This design was run with modified .lib files in place of the original ASAP7 PDK's. Gate delays, capacitances and power were changed (see the excerpt below), so these are not the results of the original ASAP7. The PDK's .lef, .gds and wire RC files are unchanged.

==> config.mk <==
export PLATFORM = asap7
export DESIGN_NAME = mem_bus_arbiter
export DESIGN_NICKNAME = d
export VERILOG_FILES = /design/src/rtl/mem_bus_arbiter.sv
export SDC_FILE = /design/constraint.sdc
export NUM_CORES = 1
export LEC_CHECK = 0
export ABC_AREA = 1
export BUFFER_PORTS_ARGS = -buffer_cell BUFx4_ASAP7_75t_R
export CAP_MARGIN = 5
export CELL_PAD_IN_SITES_DETAIL_PLACEMENT = 1
export CELL_PAD_IN_SITES_GLOBAL_PLACEMENT = 1
export CORE_MARGIN = 1.2
export CORE_UTILIZATION = 39
export CORNER = TC
export CTS_CLUSTER_SIZE = 8
export DETAILED_ROUTE_END_ITERATION = 8
export GPL_ROUTABILITY_DRIVEN = 0
export HOLD_SLACK_MARGIN = 5.0
export PLACE_DENSITY = 0.85
export SLEW_MARGIN = 5
export SYNTH_ARGS = -nofsm -noshare
export SYNTH_HDL_FRONTEND = slang
export SYNTH_SLANG_ARGS = --single-unit
export TC_NLDM_LIB_FILES = /design/modified/asap7sc7p5t_AO_RVT_TT_nldm_211120.lib /design/modified/asap7sc7p5t_INVBUF_RVT_TT_nldm_220122.lib /design/modified/asap7sc7p5t_OA_RVT_TT_nldm_211120.lib /design/modified/asap7sc7p5t_SIMPLE_RVT_TT_nldm_211120.lib /design/modified/asap7sc7p5t_SEQ_RVT_TT_nldm_220123.lib
==> constraint.sdc <==
# times in ps, capacitances in fF
create_clock -name clk -period 720 [get_ports clk]
set_input_delay 144 -clock clk [delete_from_list [all_inputs] [get_ports clk]]
set_output_delay 144 -clock clk [all_outputs]
set_load 1 [all_outputs]
==> src/rtl/mem_bus_arbiter.sv <==
// mem_bus_arbiter: shares one memory bus between IF fetches and MEM loads/stores, MEM first.
// Define MEM_BUS_TIMEOUT_EN to abort transactions that see no ack within TIMEOUT busy cycles.
module mem_bus_arbiter #(
  parameter int TIMEOUT = 255
) (
  input  logic        clk,
  input  logic        rst,
  input  logic        if_ce_i,
  input  logic [31:0] if_addr_i,
  output logic [31:0] if_data_o,
  output logic        if_ready_o,
  input  logic        mem_ce_i,
  input  logic        mem_we_i,
  input  logic [3:0]  mem_sel_i,
  input  logic [31:0] mem_addr_i,
  input  logic [31:0] mem_data_i,
  output logic [31:0] mem_data_o,
  output logic        mem_ready_o,
  output logic        bus_ce_o,
  output logic        bus_we_o,
  output logic [3:0]  bus_sel_o,
  output logic [31:0] bus_addr_o,
  output logic [31:0] bus_data_o,
  input  logic [31:0] bus_data_i,
  input  logic        bus_ack_i,
  output logic        stallreq_o,
  output logic        bus_err_o
);
  typedef enum logic [1:0] {IDLE, IF_BUSY, MEM_BUSY} state_t;
  state_t state, state_n;
  logic ce_n, we_n, if_rdy_n, mem_rdy_n, err_n, ack, abort, done;
  logic [3:0] sel_n;
  logic [31:0] addr_n, wdata_n, if_data_n, mem_data_n, rdata;
`ifdef MEM_BUS_TIMEOUT_EN
  logic [7:0] cnt;
  always_ff @(posedge clk or posedge rst)
    if (rst) cnt <= '0;
    else if (state == IDLE) cnt <= '0;
    else if (!bus_ack_i) cnt <= cnt + 8'd1;
  // an ack arriving in the expiry cycle still completes normally
  assign abort = (state != IDLE) & ~bus_ack_i & (cnt == 8'(TIMEOUT - 1));
`else
  logic unused_timeout;
  assign unused_timeout = (TIMEOUT != 0);
  assign abort = 1'b0;
`endif
  assign ack = bus_ce_o & bus_ack_i;
  assign done = ack | abort;
  assign rdata = abort ? 32'h0 : bus_data_i;
  assign stallreq_o = ~rst & ((if_ce_i & ~if_ready_o) | (mem_ce_i & ~mem_ready_o));
  always_comb begin
    state_n = state;
    ce_n = bus_ce_o;
    we_n = bus_we_o;
    sel_n = bus_sel_o;
    addr_n = bus_addr_o;
    wdata_n = bus_data_o;
    if_data_n = if_data_o;
    mem_data_n = mem_data_o;
    if_rdy_n = 1'b0;
    mem_rdy_n = 1'b0;
    err_n = 1'b0;
    if (state == IDLE) begin
      // a requester seeing its ready pulse this cycle is not re-served
      if (mem_ce_i && !mem_ready_o) begin
        state_n = MEM_BUSY;
        ce_n = 1'b1;
        we_n = mem_we_i;
        sel_n = mem_sel_i;
        addr_n = mem_addr_i;
        wdata_n = mem_data_i;
      end else if (if_ce_i && !if_ready_o) begin
        state_n = IF_BUSY;
        ce_n = 1'b1;
        we_n = 1'b0;
        sel_n = 4'b1111;
        addr_n = if_addr_i;
        wdata_n = 32'h0;
      end
    end else if (done) begin
      state_n = IDLE;
      ce_n = 1'b0;
      we_n = 1'b0;
      err_n = abort;
      if (state == IF_BUSY) begin
        if_rdy_n = 1'b1;
        if_data_n = rdata;
      end else begin
        mem_rdy_n = 1'b1;
        mem_data_n = (bus_we_o && !abort) ? mem_data_o : rdata;
      end
    end
  end
  always_ff @(posedge clk or posedge rst)
    if (rst) begin
      state <= IDLE;
      bus_ce_o <= 1'b0;
      bus_we_o <= 1'b0;
      bus_sel_o <= '0;
      bus_addr_o <= '0;
      bus_data_o <= '0;
      if_data_o <= '0;
      mem_data_o <= '0;
      if_ready_o <= 1'b0;
      mem_ready_o <= 1'b0;
      bus_err_o <= 1'b0;
    end else begin
      state <= state_n;
      bus_ce_o <= ce_n;
      bus_we_o <= we_n;
      bus_sel_o <= sel_n;
      bus_addr_o <= addr_n;
      bus_data_o <= wdata_n;
      if_data_o <= if_data_n;
      mem_data_o <= mem_data_n;
      if_ready_o <= if_rdy_n;
      mem_ready_o <= mem_rdy_n;
      bus_err_o <= err_n;
    end
endmodule

==> asap7_excerpts/config.mk <==
# Excerpt of asap7/config.mk
# A value set with ?= is a default, which the design's own settings replace.
export DONT_USE_CELLS          = *x1p*_ASAP7* *xp*_ASAP7*
export DONT_USE_CELLS          += SDF* ICG*
export PLACE_DENSITY ?= 0.60
export MIN_ROUTING_LAYER       ?= M2
export MIN_CLK_ROUTING_LAYER   ?= M4
export MAX_ROUTING_LAYER       ?= M7
==> asap7_excerpts/tech.lef <==
# Excerpt of asap7/lef/asap7_tech_1x_201209.lef
LAYER M1
  TYPE ROUTING ;
  DIRECTION VERTICAL ;
  PITCH 0.036 ;
  WIDTH 0.018 ;
END M1
LAYER M2
  TYPE ROUTING ;
  DIRECTION HORIZONTAL ;
  WIDTH 0.018 ;
  PITCH 0.045 0.036 ;
END M2
LAYER M3
  TYPE ROUTING ;
  DIRECTION VERTICAL ;
  PITCH 0.036 ;
  WIDTH 0.018 ;
END M3
LAYER M4
  TYPE ROUTING ;
  DIRECTION HORIZONTAL ;
  PITCH 0.048 ;
  WIDTH 0.024 ;
END M4
LAYER M5
  TYPE ROUTING ;
  DIRECTION VERTICAL ;
  PITCH 0.048 ;
  WIDTH 0.024 ;
END M5
LAYER M6
  TYPE ROUTING ;
  DIRECTION HORIZONTAL ;
  PITCH 0.064 ;
  WIDTH 0.032 ;
END M6
LAYER M7
  TYPE ROUTING ;
  DIRECTION VERTICAL ;
  PITCH 0.064 ;
  WIDTH 0.032 ;
  TYPE ROUTING ;
  DIRECTION VERTICAL ;
END M7
# Excerpt of asap7/lef/asap7sc7p5t_28_R_1x_220121a.lef
SITE asap7sc7p5t
  CLASS CORE ;
  SIZE 0.054 BY 0.270 ;
END asap7sc7p5t
==> asap7_excerpts/setRC.tcl <==
# Excerpt of asap7/setRC.tcl
# Resistance in kohm and capacitance in fF, per um of wire. Final timing uses extracted values instead.
set_layer_rc -layer M2 -resistance 4.62311E-02 -capacitance 1.84542E-01
set_layer_rc -layer M3 -resistance 3.63251E-02 -capacitance 1.53955E-01
set_layer_rc -layer M4 -resistance 2.03083E-02 -capacitance 1.89434E-01
set_layer_rc -layer M5 -resistance 1.93005E-02 -capacitance 1.71593E-01
set_layer_rc -layer M6 -resistance 1.18619E-02 -capacitance 1.76146E-01
set_layer_rc -layer M7 -resistance 1.25311E-02 -capacitance 1.47030E-01
set_wire_rc -signal -resistance 3.23151E-02 -capacitance 1.73323E-01
set_wire_rc -clock -resistance 5.13971E-02 -capacitance 1.44549E-01
==> asap7_excerpts/modified/cells.lib <==
/* modified .lib: these are not the original PDK's values */
/* Excerpt of the modified library that the flow read. Cells: for some kinds of gate, the type with
   the most instances after synthesis of run 1. It also covers part of the worst setup path after
   synthesis of run 1. Some of that path's arcs have their delay table, with only the index points
   near the path's slews and loads. Further tables are examples, with their first few index points
   only. Units and nominal conditions, the same in each file, are given once. Everything else is
   left out. */
/* /design/modified/asap7sc7p5t_AO_RVT_TT_nldm_211120.lib (modified) */
library (asap7sc7p5t_AO_RVT_TT_nldm_211120) {
  delay_model : table_lookup;
  capacitive_load_unit (1,ff);
  leakage_power_unit : "1pW";
  time_unit : "1ps";
  voltage_unit : "1V";
  nom_voltage : 0.7;
  lu_table_template (delay_template_7x7_x1) {
    variable_1 : input_net_transition;
    variable_2 : total_output_net_capacitance;
  }
  power_lut_template (power_template_7x7_x1) {
    variable_1 : input_transition_time;
    variable_2 : total_output_net_capacitance;
  }
  cell (AO21x1_ASAP7_75t_R) {
    area : 0.08748;
    leakage_power () {
      value : 106.773;
    }
    pin (Y) {
      direction : output;
      function : "(A1 * A2) + (B)";
      internal_power () {
        related_pin : "B";
        when : "(!A1 * !A2)";
        rise_power (power_template_7x7_x1) {
          index_1 ("5, 10");
          index_2 ("0.72, 1.44");
          values ( \
            "0.107136, 0.111434", \
            "0.102727, 0.106781" \
          );
        }
      }
    }
    pin (A1) {
      direction : input;
      capacitance : 0.66723;
    }
    pin (A2) {
      direction : input;
      capacitance : 0.684024;
    }
    pin (B) {
      direction : input;
      capacitance : 0.684884;
    }
  }
  cell (AOI21x1_ASAP7_75t_R) {
    area : 0.11664;
    pin (Y) {
      direction : output;
      function : "(!A1 * !B) + (!A2 * !B)";
      timing () {
        related_pin : "A1";
        timing_sense : negative_unate;
        timing_type : combinational;
        cell_fall (delay_template_7x7_x1) {
          index_1 ("10, 20, 40");
          index_2 ("0.72, 1.44");
          values ( \
            "10.0744, 12.2633", \
            "12.9218, 15.6201", \
            "16.7197, 20.3512" \
          );
        }
      }
    }
    pin (A1) {
      direction : input;
      capacitance : 1.33502;
    }
    pin (A2) {
      direction : input;
      capacitance : 1.15595;
    }
    pin (B) {
      direction : input;
      capacitance : 1.36124;
    }
  }
}
/* /design/modified/asap7sc7p5t_INVBUF_RVT_TT_nldm_220122.lib (modified) */
library (asap7sc7p5t_INVBUF_RVT_TT_nldm_211120) {
  lu_table_template (delay_template_7x7_x1) {
    variable_1 : input_net_transition;
    variable_2 : total_output_net_capacitance;
  }
  cell (BUFx2_ASAP7_75t_R) {
    area : 0.0729;
    leakage_power () {
      value : 120.055;
    }
    pin (Y) {
      direction : output;
      function : "A";
      timing () {
        related_pin : "A";
        timing_sense : positive_unate;
        timing_type : combinational;
        cell_rise (delay_template_7x7_x1) {
          index_1 ("40, 80");
          index_2 ("5.76, 11.52, 23.04");
          values ( \
            "37.4941, 49.1637, 72.2102", \
            "45.0612, 56.7934, 79.8943" \
          );
        }
      }
    }
    pin (A) {
      direction : input;
      capacitance : 0.480851;
    }
  }
  cell (BUFx3_ASAP7_75t_R) {
    area : 0.08748;
    pin (Y) {
      direction : output;
      function : "A";
      timing () {
        related_pin : "A";
        timing_sense : positive_unate;
        timing_type : combinational;
        cell_fall (delay_template_7x7_x1) {
          index_1 ("5, 10, 20");
          index_2 ("1.44, 2.88, 5.76, 11.52");
          values ( \
            "16.8059, 19.0554, 22.8517, 29.5682", \
            "18.5162, 20.7721, 24.5668, 31.3062", \
            "22.2427, 24.4788, 28.2525, 34.8209" \
          );
        }
      }
    }
    pin (A) {
      direction : input;
      capacitance : 0.566631;
    }
  }
  cell (INVx1_ASAP7_75t_R) {
    area : 0.04374;
    leakage_power () {
      value : 46.0429;
    }
    pin (Y) {
      direction : output;
      function : "!A";
      timing () {
        related_pin : "A";
        timing_sense : negative_unate;
        timing_type : combinational;
        cell_rise (delay_template_7x7_x1) {
          index_1 ("5, 10");
          index_2 ("0.72, 1.44");
          values ( \
            "10.0844, 14.3682", \
            "12.7011, 16.9592" \
          );
        }
      }
    }
    pin (A) {
      direction : input;
      capacitance : 0.663323;
    }
  }
}
/* /design/modified/asap7sc7p5t_SIMPLE_RVT_TT_nldm_211120.lib (modified) */
library (asap7sc7p5t_SIMPLE_RVT_TT_nldm_211120) {
  lu_table_template (delay_template_7x7_x1) {
    variable_1 : input_net_transition;
    variable_2 : total_output_net_capacitance;
  }
  power_lut_template (power_template_7x7_x1) {
    variable_1 : input_transition_time;
    variable_2 : total_output_net_capacitance;
  }
  cell (AND3x1_ASAP7_75t_R) {
    area : 0.08748;
    leakage_power () {
      value : 95.722;
    }
    pin (Y) {
      direction : output;
      function : "(A * B * C)";
      timing () {
        related_pin : "A";
        timing_sense : positive_unate;
        timing_type : combinational;
        cell_rise (delay_template_7x7_x1) {
          index_1 ("5, 10, 20");
          index_2 ("0.72, 1.44, 2.88");
          values ( \
            "18.8368, 22.0896, 27.6526", \
            "19.9511, 23.2447, 28.7438", \
            "22.416, 25.6148, 31.1681" \
          );
        }
      }
    }
    pin (A) {
      direction : input;
      capacitance : 0.754886;
    }
    pin (B) {
      direction : input;
      capacitance : 0.707859;
    }
    pin (C) {
      direction : input;
      capacitance : 0.706931;
    }
  }
  cell (NAND2x1_ASAP7_75t_R) {
    area : 0.08748;
    leakage_power () {
      value : 104.921;
    }
    pin (Y) {
      direction : output;
      function : "(!A) + (!B)";
    }
    pin (A) {
      direction : input;
      capacitance : 1.11891;
    }
    pin (B) {
      direction : input;
      capacitance : 1.11907;
    }
  }
  cell (NAND2x2_ASAP7_75t_R) {
    area : 0.1458;
    pin (Y) {
      direction : output;
      function : "(!A) + (!B)";
      timing () {
        related_pin : "B";
        timing_sense : negative_unate;
        timing_type : combinational;
        cell_rise (delay_template_7x7_x1) {
          index_1 ("5, 10, 20");
          index_2 ("2.88, 5.76, 11.52");
          values ( \
            "15.7106, 23.7349, 39.3404", \
            "18.0167, 25.9502, 41.6065", \
            "22.8411, 30.7819, 46.3699" \
          );
        }
      }
    }
    pin (A) {
      direction : input;
      capacitance : 2.17192;
    }
    pin (B) {
      direction : input;
      capacitance : 2.30466;
    }
  }
  cell (NOR2x1_ASAP7_75t_R) {
    area : 0.08748;
    leakage_power () {
      value : 73.0359;
    }
    pin (Y) {
      direction : output;
      function : "(!A * !B)";
      timing () {
        related_pin : "A";
        timing_sense : negative_unate;
        timing_type : combinational;
        cell_rise (delay_template_7x7_x1) {
          index_1 ("5, 10");
          index_2 ("0.72, 1.44");
          values ( \
            "9.21118, 11.9957", \
            "10.7035, 13.51" \
          );
        }
      }
      internal_power () {
        related_pin : "B";
        rise_power (power_template_7x7_x1) {
          index_1 ("5, 10");
          index_2 ("0.72, 1.44, 2.88");
          values ( \
            "0.180184, 0.183715, 0.186253", \
            "0.174472, 0.179905, 0.181412" \
          );
        }
      }
    }
    pin (A) {
      direction : input;
      capacitance : 1.13154;
    }
    pin (B) {
      direction : input;
      capacitance : 1.14941;
    }
  }
  cell (TIEHIx1_ASAP7_75t_R) {
    area : 0.04374;
    leakage_power () {
      value : 0.73654;
    }
    pin (H) {
      direction : output;
      function : "1";
    }
  }
}
/* /design/modified/asap7sc7p5t_SEQ_RVT_TT_nldm_220123.lib (modified) */
library (asap7sc7p5t_SEQ_RVT_TT_nldm_220123) {
  lu_table_template (delay_template_7x7) {
    variable_1 : input_net_transition;
    variable_2 : total_output_net_capacitance;
  }
  power_lut_template (passive_power_template_7x1) {
    variable_1 : input_transition_time;
  }
  cell (DFFASRHQNx1_ASAP7_75t_R) {
    area : 0.37908;
    leakage_power () {
      value : 323.182;
    }
    pin (QN) {
      direction : output;
      function : "IQN";
      timing () {
        related_pin : "CLK";
        timing_sense : non_unate;
        timing_type : rising_edge;
        cell_rise (delay_template_7x7) {
          index_1 ("5, 10");
          index_2 ("0.72, 1.44");
          values ( \
            "43.0802, 47.437", \
            "44.529, 48.8843" \
          );
        }
      }
    }
    pin (CLK) {
      direction : input;
      capacitance : 0.435125;
      internal_power () {
        when : "(!D * !RESETN * !SETN * !QN)";
        rise_power (passive_power_template_7x1) {
          index_1 ("5, 10, 20");
          values ( \
            "0.317747, 0.314289, 0.308481" \
          );
        }
      }
    }
    pin (D) {
      direction : input;
      capacitance : 0.527978;
    }
    pin (RESETN) {
      direction : input;
      capacitance : 0.695403;
    }
    pin (SETN) {
      direction : input;
      capacitance : 1.01468;
    }
    ff (IQN,IQNN) {
      clear : "!SETN";
      clocked_on : "CLK";
      next_state : "!D";
      preset : "!RESETN";
    }
  }
}
The following results are with the modified .lib, not the original.
## Word level (Yosys, flattened, before mapping)

Cells that the tools add are included.

- Output and inout port bits: 138
- Input bits: 138
- Logic and storage cells: 57
- Register bits after elaboration: 138

- Bitwise logic cells: 11
- Equal/unequal tests: 2
- Reduce and logical (&&, ||, !) cells: 11
- Mux-type cells: 23

Operators with widths:

| cell | count |
|---|---|
| 2-to-1 mux 32 bit | 4 |
| 2-to-1 mux 1 bit | 13 |
| 2-to-1 mux 2 bit | 4 |
| 2-to-1 mux 4 bit | 2 |
| inverter 1 bit | 6 |
| bitwise AND 1 bit | 4 |
| AND reduction 2 bit | 2 |
| AND reduction 4 bit | 1 |
| nonzero test 2 bit | 2 |
| inequality test 3 x 1 -> 1 bit (second input constant) | 1 |
| AND reduction 3 bit | 1 |
| == test 2 x 1 -> 1 bit (second input constant) | 1 |
| logical AND 1 bit | 2 |
| logical NOT 1 bit | 2 |
| logical NOT 2 bit | 1 |
| OR 1 bit | 1 |

## Longest topological paths before layout

Gate-level depths: netlist of run 1.

- Word-level depth: 5
- Mapped depth: 7
- Gate-level depth less buffers: 6

## Worst setup path after synthesis of run 1

OpenSTA, ideal clock, no wires.

- Kind: input port to output port
- From: input port mem_ce_i
- To: output port stallreq_o
- Arrival: 256.1 ps
- Stages on the path: 4
- Setup slack: 319.9 ps
- Required time: 576.0 ps
- Cells stage by stage: BUFx3 -> NAND2x2 -> BUFx2 -> AOI21x1

- Cells in the longest elaborated chain, start to end: 3

Ends and longest elaborated chain:

| what | RTL line | source |
|---|---|---|
| from (decl) | 12 | `input logic mem_ce_i,` |
| bitwise AND 1 bit | 50 | `assign stallreq_o = ~rst & ((if_ce_i & ~if_ready_o) \| (mem_ce_i & ~mem_ready_o));` |
| OR 1 bit | 50 |  |
| bitwise AND 1 bit | 50 |  |
| to (decl) | 26 | `output logic stallreq_o,` |

No other way between the ends.

## Worst setup path in the final report of run 1

Ends and elaborated chain as after synthesis.

## Cells and area after synthesis of run 1, for the excerpt's cell types

Instances and area:

| cell | count | area of all instances (um^2) |
|---|---|---|
| INVx1 | 177 | 7.742 |
| DFFASRHQNx1 | 138 | 52.313 |
| NOR2x1 | 100 | 8.748 |
| AO21x1 | 91 | 7.961 |
| AOI21x1 | 66 | 7.698 |
| AND3x1 | 36 | 3.149 |
| BUFx2 | 20 | 1.458 |
| BUFx3 | 15 | 1.312 |
| NAND2x1 | 2 | 0.175 |
| NAND2x2 | 1 | 0.146 |
| TIEHIx1 | 1 | 0.044 |
| other types (7) | 55 | 5.220 |
| total | 702 | 95.966 |

## Worst setup path after synthesis of run 1, arc by arc

OpenSTA, ideal clock, no wires.

- Kind: input port to output port
- Arrival at the input port: 144.0 ps

Arcs:

| cell | arc | transitions | slew at the input (ps) | load capacitance (fF) | arc delay (ps) |
|---|---|---|---|---|---|
| BUFx3 | A -> Y | fall -> fall | 0.0 | 5.13 | 20.3 |
| NAND2x2 | B -> Y | fall -> rise | 16.3 | 6.65 | 31.4 |
| BUFx2 | A -> Y | rise -> rise | 49.2 | 7.50 | 42.8 |
| AOI21x1 | A1 -> Y | rise -> fall | 37.4 | 1.00 | 17.6 |

- Arrival: 256.1 ps
- Required time: 576.0 ps
- Setup slack: 319.9 ps

The following results are with the modified .lib, not the original.
==> results of run 1 <==
[synth_stat cells]
cell	n
NOR2x1	100
AND3x1	36
DFFASRHQNx1	138
AOI21x1	66
NAND2x2	1
AO21x1	91
BUFx2	20
BUFx3	15
NAND2x1	2
BUFx4f	5
AND2x2	35
AOI22x1	4
AO21x2	8
TIEHIx1	1
INVx3	1
INVx2	1
TIELOx1	1
INVx1	177
[logic make-up after synthesis]
kind of cell / Yosys count
flip-flops: 138
AO/OA/AOI/OAI: 169
buffers and inverters: 219
AND/OR/NAND/NOR: 174
other: 2
[sequential cells by signal (all words and copies together) (netlist names)]
name	cells
bus_addr_o	32
bus_data_o	32
if_data_o	32
mem_data_o	32
bus_sel_o	4
state	2
bus_ce_o	1
bus_we_o	1
if_ready_o	1
mem_ready_o	1
[layer usage]
metal  up-vias  global-route usage
M1        2763                   -
M2        3800              0.1885
M3         437              0.1628
M4         150             0.05752
M5           0             0.04004
M6           0                   0
M7           -                   0
[per-stage QoR]
stage	cells	util	setup WS, ps
floorplan	839	-	50.87
finish	1227	0.5681	236.8
global placement	1196	0.5448	215.1
detailed placement	1196	0.5448	208.5
CTS	1227	0.5681	236.5
global route	1227	0.5681	227.3
[critical path, stage by stage]
cell	delay, ps
BUFx4	48
NAND2x2	85
AOI21x1	24
BUFx4	33
[final timing paths]
kind	endpoint	cells past startpoint
worst max-delay path	stallreq_o	4
worst min-delay path	bus_sel_o[1]	1
worst max register to register	mem_data_o[5]	6
worst min register to register	bus_sel_o[1]	1
max in group asynchronous	bus_data_o[14]	3
min in group asynchronous	bus_addr_o[24]	2
[power by group through the flow]
stage | Sequential [W] | Combinational [W] | Clock [W]
final | 0.000518 | 0.000679 | 0.000283
after global routing | 0.000525 | 0.000718 | 0.000293
after CTS | 0.000519 | 0.000689 | 0.000285
after detailed placement | 0.000525 | 0.000686 | 0
after global placement | 0.000523 | 0.000678 | 0
after floorplan | 0.000521 | 0.000396 | 0
[layout make-up]
| type | count | area (µm²) |
|---|---|---|
| multi-input combinational | 343 | 32.34 |
| tap | 114 | 3.324 |
| clock buffer | 21 | 4.753 |
| fill | 1777 | 103.7 |
| inverter | 179 | 7.917 |
| timing repair buffer | 283 | 28.87 |
| tie | 139 | 6.080 |
| clock inverter | 10 | 0.8456 |
| sequential | 138 | 52.31 |
==> out/metrics.cfg, run 1 <==
[clocking]
max-clock-path-buffers=2
clk_latency_ps=81
clock_sinks=138
cts_setup_buffers=0
cts_tree=done
ctsHtreeMaxLevel=4
cts_made_buffers=17
ctsResizeCount=0
clk_pin_slew_ps=16
cts_root_buf=BUFx4
ctsHoldBuffers=0

[pwr]
power.clock.fraction=0.191
p_switching_w=0.0004539
power.density_nw_per_um2=10840
p_int_w=0.001026
p_sw_frac=0.3068
ir_worst_vdd_mv=3.098
p_total_w=0.001480
p_leak_nw=93.37
combPwrFrac=0.459
sequentialPowerShare=0.350

[timing]
fin_setup_tns_ps=0
clock_skew_ps=5.192
holdWs_ps=54.80
fmax_mhz=2070
slew_viol_final=0
setup_viol=0
grt_setup_unrepaired=no
tightest_slew_ps=246.6
finalHoldViolCount=0
relSlewSlack=0.2295
fin_crit_ps=483.2
fin_crit_sh=0.6711

[critical_path]
start_kind=input pin
reg2reg_from=bus_ce_o
crit_path_max_fanout=33
rrSetupSlack_ps=355
startpoint=mem_ce_i
crit_path_end_kind=output pin
cp.arrival_ps=339
required_ps=576
critPathKind=in -> out

[global_routing]
grt_max_degree=76
grt_pass1_wl_um=3729
grt_overflow=0
grt_pass1_vias=7171
grt_usage=0.08992

[floorplanning]
die_w_um=18.09
start_util=0.3996
rows=57
core_um2=240.2
dieArea_um2=327.1
boundaryPins=276
die_h_um=18.09

[detailed_routing]
num_vias=7150
wl_m3_um=1044
dr.first_iter.drc_count=111
m4_length_um=327
via_per_inst=5.827
post-route-drc-count=0
wire_per_inst_um=1.953
routed_wl_um=2396
ant_nets=0
firstDrtPassIters=4
top_layer=M5
wl_m2_um=849

[yosys]
seq_area_frac_synth=0.5451
syn_inst=702
synth-simple-area-share=0.1592
synth_top_area_frac=0.5451
yosys-top-cells-area=DFFASRHQNx1, NOR2x1, AO21x1
synthDistinctLibCells=18
synth_comb_area_leader=compound AO/OA/AOI/OAI gates
ys_ff_latch=138
synth_xor_area_frac=0
yosysTopAreaCell=DFFASRHQNx1
synth_area_per_cell_um2=0.1367
synth_compound_area_frac=0.1778
syn_area_um2=95.97
yosys_warnings=1
synthAdderAreaFrac=0

[hold_path]
hp-class=reg -> reg
hold_start=bus_sel_o[1]

[layout]
n_antenna_cell=0
drive_gt1_frac=0.3243
stdcell_area_um2=136.4
layout_common_cells=BUFx4, INVx1, DFFASRHQNx1, TIEHIx1, NOR2x1
fin_nets=1239
area_growth_pct=42.18
layout_commonest_cell=BUFx4

[placed_design]
dp_hpwl_um=1857
portBuffers=274
placed_cell_area_um2=130.8

[run]
maxCapViolCount=0

[status]
status=completed

No activity file was read; power rests on OpenSTA's default activity.
==> inputs of run 2 (changes only) <==
==> constraint.sdc (replaced) <==
# times in ps, capacitances in fF
create_clock -name clk -period 470 [get_ports clk]
set_input_delay 94 -clock clk [delete_from_list [all_inputs] [get_ports clk]]
set_output_delay 94 -clock clk [all_outputs]
set_load 1 [all_outputs]
The following results are with the modified .lib, not the original.
==> run 2 against run 1 <==
Net effect: via count up 1.6%; total power grew 56%; sequential share of layout area decreased by 0.32 points; setup slack worse by 120 ps; combinational power increased by 53%; count of clock-buffer cells in the layout grew 1.
==> out/metrics.cfg, run 2 (synthesis gave the netlist of run 1 again) <==
[status]
status=completed  ; unchanged

[global_routing]
m4_usage=0.05788  ; was 0.05752
grt_use_m2=0.1906  ; was 0.1885
grt_busiest_layer=M2  ; unchanged
grt_usage=0.09078  ; was 0.08992
gr-usage-m3=0.1674  ; was 0.1628
grt_overflow=0  ; unchanged
grt_pass1_wl_um=3765  ; was 3729 µm
grt_max_degree=67  ; was 76
grt_pass1_vias=7285  ; was 7171

[layout]
area_growth_pct=43.36  ; was 42.18%
drive_gt1_frac=0.3250  ; was 0.3243
fin_nets=1239  ; unchanged
layout_commonest_cell=BUFx4  ; unchanged
n_antenna_cell=0  ; unchanged
stdcell_count=1228  ; was 1227
layout.area.seq_um2=52.31  ; unchanged
fill_cells=1760  ; was 1777
layout_common_cells=BUFx4, INVx1, DFFASRHQNx1, TIEHIx1, NOR2x1  ; unchanged
multi_input_area_um2=32.34  ; unchanged
stdcell_area_um2=137.6  ; was 136.4 µm²

[detailed_routing]
dr.first_iter.drc_count=148  ; was 111
routed_wl_um=2418  ; was 2396 µm
via_per_inst=5.914  ; was 5.827
firstDrtPassIters=4  ; unchanged
wire_per_inst_um=1.969  ; was 1.953 µm
ant_nets=0  ; unchanged
post-route-drc-count=0  ; unchanged
num_vias=7263  ; was 7150

[hold_path]
hold_start=bus_ack_i  ; was bus_sel_o[1]
hp-class=in -> reg  ; was reg -> reg

[pwr]
p_int_w=0.001602  ; was 0.001026 W
power.density_nw_per_um2=16750  ; was 10840 nW/µm²
p_leak_nw=94.38  ; was 93.37 nW
power.clock.fraction=0.203  ; was 0.191
combPwrFrac=0.453  ; was 0.459
sequentialPowerShare=0.345  ; was 0.350
ir_worst_vdd_mv=5.052  ; was 3.098 mV
p_sw_frac=0.3048  ; was 0.3068
p_switching_w=0.0007023  ; was 0.0004539 W

[timing]
fmax_mhz=2800
slew_viol_final=0  ; unchanged
setup_viol=0  ; unchanged
finalHoldViolCount=0  ; unchanged
tightest_slew_ps=200.3  ; was 246.6 ps
clock_skew_ps=4.961  ; was 5.192 ps
relSlewSlack=0.3741  ; was 0.2295
grt_setup_unrepaired=no  ; unchanged
setup_slack_ps=112.9  ; was 236.8 ps
fin_setup_tns_ps=0  ; unchanged
fin_crit_ps=357.1
fin_crit_sh=0.7598

[floorplanning]
dieArea_um2=327.1  ; unchanged
die_w_um=18.09  ; unchanged
core_um2=240.2  ; unchanged
boundaryPins=276  ; unchanged
start_util=0.3996  ; unchanged
die_h_um=18.09  ; unchanged
rows=57  ; unchanged

[clocking]
max-clock-path-buffers=2  ; unchanged
cts_tree=done  ; unchanged
cts_setup_buffers=0  ; unchanged
ctsHoldBuffers=0  ; unchanged
ctsHtreeMaxLevel=4  ; unchanged
clk_pin_slew_ps=15  ; was 16 ps
cts_root_buf=BUFx4  ; unchanged
ctsResizeCount=0  ; unchanged
cts_made_buffers=17  ; unchanged
clock_sinks=138  ; unchanged
clk_latency_ps=81  ; about the same

[placed_design]
dp_cells=1196  ; unchanged
place_ws_ps=100.9  ; was 208.5 ps
dp_hpwl_um=1878  ; was 1857 µm
portBuffers=274  ; unchanged
placed_cell_area_um2=131.0  ; was 130.8 µm²

[critical_path]
r2r_end=mem_data_o[23]  ; was mem_data_o[5]
crit_path_max_fanout=33  ; unchanged
crit_path_end_kind=output pin  ; unchanged
reg2reg_from=bus_ce_o  ; unchanged
cp_slowest_cell=DFFASRHQNx1  ; was NAND2x2
rrSetupSlack_ps=164  ; was 355 ps
start_kind=flop  ; was input pin
required_ps=376  ; was 576 ps
cpLargestDelayFamily=buffers and inverters  ; was simple AND/OR/NAND/NOR gates
critPathKind=reg -> out  ; was in -> out
slowest_delay_ps=58  ; was 85 ps
critPathCapture=mem_ready_o  ; was stallreq_o
startpoint=mem_ready_o  ; was mem_ce_i
reg2reg_depth=6  ; unchanged
cp.arrival_ps=263  ; was 339 ps
worst-path-stages=3  ; was 4
crit_buf_inv=3  ; was 2
cp_cell_sequence=BUFx3 -> INVx1 -> BUFx4  ; was BUFx4 -> NAND2x2 -> AOI21x1 -> BUFx4

[run]
maxCapViolCount=0  ; unchanged

run 2: worst reg2reg max path, stage by stage (launching register included):
cell and delay, ps:
DFFASRHQNx1 58, INVx2 23, AND2x2 25, AND3x1 24, BUFx6f 48, NOR2x1 84, AOI21x1 20
run 2: how the worst min path moves through the flow:
stage	endpoint	slack, ps	depth (start not counted)
after global placement	bus_sel_o[1]	54	1
after floorplan	bus_sel_o[0]	52	1
after CTS	mem_ready_o	36	2
after global routing	mem_ready_o	33	2
after detailed placement	bus_sel_o[3]	54	1
final	mem_ready_o	38	2
run 2: metrics by stage:
stage               utilization  hold slack, ps  total power [W]
finish                   0.5728           38.43         0.002304
global route             0.5728           33.39         0.002392
CTS                      0.5728           36.05         0.002327
detailed placement       0.5456           54.39         0.001858
global placement         0.5456           54.09         0.001841
floorplan                     -           51.83         0.001402
run 2: power by group through the flow:
stage               logic [W]  clock network, W  registers (W)
floorplan            0.000607                 0       0.000795
global placement      0.00104                 0       0.000801
detailed placement    0.00105                 0       0.000804
CTS                   0.00106          0.000473       0.000796
global route          0.00110          0.000485       0.000804
finish                0.00104          0.000467       0.000794
run 2: routing by layer:
metal  wire length (µm)  up-vias  share of wire
M6                    0        2              0
M2                  879     3914           0.36
M7                    0        -              0
M3                 1051      433           0.43
M4                  325      146           0.13
M5                  160        4          0.066
M1                    -     2764              -
run 2: layout make-up:
cell class              count  share of cell area
clock buffers              22             0.03773
tie cells                 139             0.04419
inverters                 179             0.05765
repair buffers            283              0.2111
clock inverters            10            0.009856
multi-input cells         343              0.2351
well taps                 114             0.02416
flip-flops and latches    138              0.3802
==> inputs of run 3 (changes only) <==
==> constraint.sdc (replaced) <==
# times in ps, capacitances in fF
create_clock -name clk -period 350 [get_ports clk]
set_input_delay 70 -clock clk [delete_from_list [all_inputs] [get_ports clk]]
set_output_delay 70 -clock clk [all_outputs]
set_load 1 [all_outputs]
The following results are with the modified .lib, not the original.
==> run 3 against run 2 <==
Net effect: via count increased by 0.22%; non-clock buffer count increased by 7; setup slack got worse by 97 ps; clock skew decreased by 0.49 ps; total power increased by 32%; flip-flop and latch count unchanged; clock power increased by 19%; largest cell class unchanged; register-to-register slack got worse by 91 ps; routed wire length increased by 1.1%; sequential share of layout area about the same.
==> out/metrics.cfg, run 3 (synthesis gave the netlist of run 1 again) <==
[global_routing]
grt_max_degree=59  ; was 67
grt_overflow=0  ; unchanged
grt_pass1_vias=7310  ; was 7285
grt_usage=0.09083  ; was 0.09078
grt_pass1_wl_um=3790  ; was 3765 µm

[critical_path]
crit_path_max_fanout=33  ; unchanged
cp_cell_sequence=BUFx4 -> INVx1 -> BUFx4  ; was BUFx3 -> INVx1 -> BUFx4
required_ps=280  ; was 376 ps
cp_slowest_cell=BUFx4  ; was DFFASRHQNx1
start_kind=flop  ; unchanged
critPathKind=reg -> out  ; unchanged
crit_path_end_kind=output pin  ; unchanged
cp.arrival_ps=264  ; was 263 ps
cpLargestDelayFamily=buffers and inverters  ; unchanged
slowest_delay_ps=60  ; was 58 ps
reg2reg_depth=5  ; was 6
crit_top_cell=BUFx4
crit_buf_inv=3  ; unchanged
worst-path-stages=3  ; unchanged

[clocking]
ctsHoldBuffers=0  ; unchanged
clk_pin_slew_ps=16  ; was 15 ps
ctsHtreeMaxLevel=4  ; unchanged
clock_sinks=138  ; unchanged
ctsResizeCount=0  ; unchanged
cts_root_buf=BUFx4  ; unchanged
max-clock-path-buffers=2  ; unchanged
cts_tree=done  ; unchanged
cts_made_buffers=17  ; unchanged
clk_latency_ps=80  ; was 81 ps
cts_setup_buffers=0  ; unchanged

[pwr]
ir_worst_vdd_mv=7.485  ; was 5.052 mV
p_leak_nw=94.58  ; was 94.38 nW
power.density_nw_per_um2=22080  ; was 16750 nW/µm²

[hold_path]
hp-class=in -> reg  ; unchanged
hold_depth=2  ; unchanged

[floorplanning]
die_h_um=18.09  ; unchanged
boundaryPins=276  ; unchanged
start_util=0.3996  ; unchanged
dieArea_um2=327.1  ; unchanged
die_w_um=18.09  ; unchanged
rows=57  ; unchanged
core_um2=240.2  ; unchanged

[detailed_routing]
firstDrtPassIters=4  ; unchanged
post-route-drc-count=0  ; unchanged
via_per_inst=5.894  ; was 5.914
dr.first_iter.drc_count=93  ; was 148
ant_nets=0  ; unchanged
routed_wl_um=2444  ; was 2418 µm
num_vias=7279  ; was 7263
wire_per_inst_um=1.979  ; was 1.969 µm

[timing]
setup_viol=0  ; unchanged
slew_viol_final=0  ; unchanged
fin_crit_sh=0.9550
fin_setup_tns_ps=0  ; unchanged
clock_skew_ps=4.469  ; was 4.961 ps
fin_crit_ps=334.2
fmax_mhz=2992
relSlewSlack=0.5677  ; was 0.3741
finalHoldViolCount=0  ; unchanged
tightest_slew_ps=138.3  ; was 200.3 ps
holdWs_ps=14.74  ; was 38.43 ps
grt_setup_unrepaired=no  ; unchanged

[layout]
n_antenna_cell=0  ; unchanged
layout_commonest_cell=BUFx4  ; unchanged
layout_common_cells=BUFx4, INVx1, DFFASRHQNx1, TIEHIx1, NOR2x1  ; unchanged
fill_cells=1799  ; was 1760
fin_nets=1246  ; was 1239
drive_gt1_frac=0.3292  ; was 0.3250
area_growth_pct=43.45  ; was 43.36%

[status]
status=completed  ; unchanged

[run]
maxCapViolCount=0  ; unchanged

[placed_design]
dp_hpwl_um=1932  ; was 1878 µm
portBuffers=274  ; unchanged

[run 3: power breakdown]
part / switching, W / internal (W) / total [W]
Clock: 0.000201 / 0.000355 / 0.000556
Combinational: 0.000642 / 0.000775 / 0.00142
Sequential: 0.000106 / 0.000960 / 0.00107
[run 3: routing by layer]
metal	up-vias	routed length, µm	track usage
M5	2	157	0.03855
M4	156	332	0.05319
M6	2	0	0
M1	2778	-	-
M3	475	1078	0.1682
M7	-	0	0
M2	3866	875	0.1921
[run 3: final timing paths]
check                             start             end  slack, ps
max                         mem_ready_o     mem_ready_o         16
min                           bus_ack_i     mem_ready_o         15
min reg2reg                bus_sel_o[0]    bus_sel_o[0]         54
min in group asynchronous           rst        state[0]         26
max in group asynchronous           rst   bus_data_o[5]        230
max reg2reg                    state[1]  bus_addr_o[24]         73
[run 3: area by class of cell]
cell class | count | area (µm²) | share of cell area
tie cells | 139 | 6.080 | 0.04416
clock buffers | 20 | 4.316 | 0.03135
repair buffers | 290 | 29.85 | 0.2168
inverters | 179 | 7.932 | 0.05762
clock inverters | 12 | 1.516 | 0.01101
multi-input cells | 343 | 32.34 | 0.2349
well taps | 114 | 3.324 | 0.02415
flip-flops and latches | 138 | 52.31 | 0.3800
[run 3: metrics by stage]
| stage | area (µm²) | cells | utilization | total power (W) | worst slack, ps |
|---|---|---|---|---|---|
| 3_5_place_dp | 131.8 | 1203 | 0.5488 | 0.002512 | 67.67 |
| 2_1_floorplan | 102.0 | 839 | - | 0.001882 | 23.90 |
| 6_report | 137.7 | 1235 | 0.5732 | 0.003039 | 15.76 |
| 3_3_place_gp | 131.8 | 1203 | 0.5488 | 0.002489 | 72.21 |
| 5_1_grt | 137.7 | 1235 | 0.5732 | 0.003155 | 3.583 |
| 4_1_cts | 137.7 | 1235 | 0.5731 | 0.003068 | 8.992 |
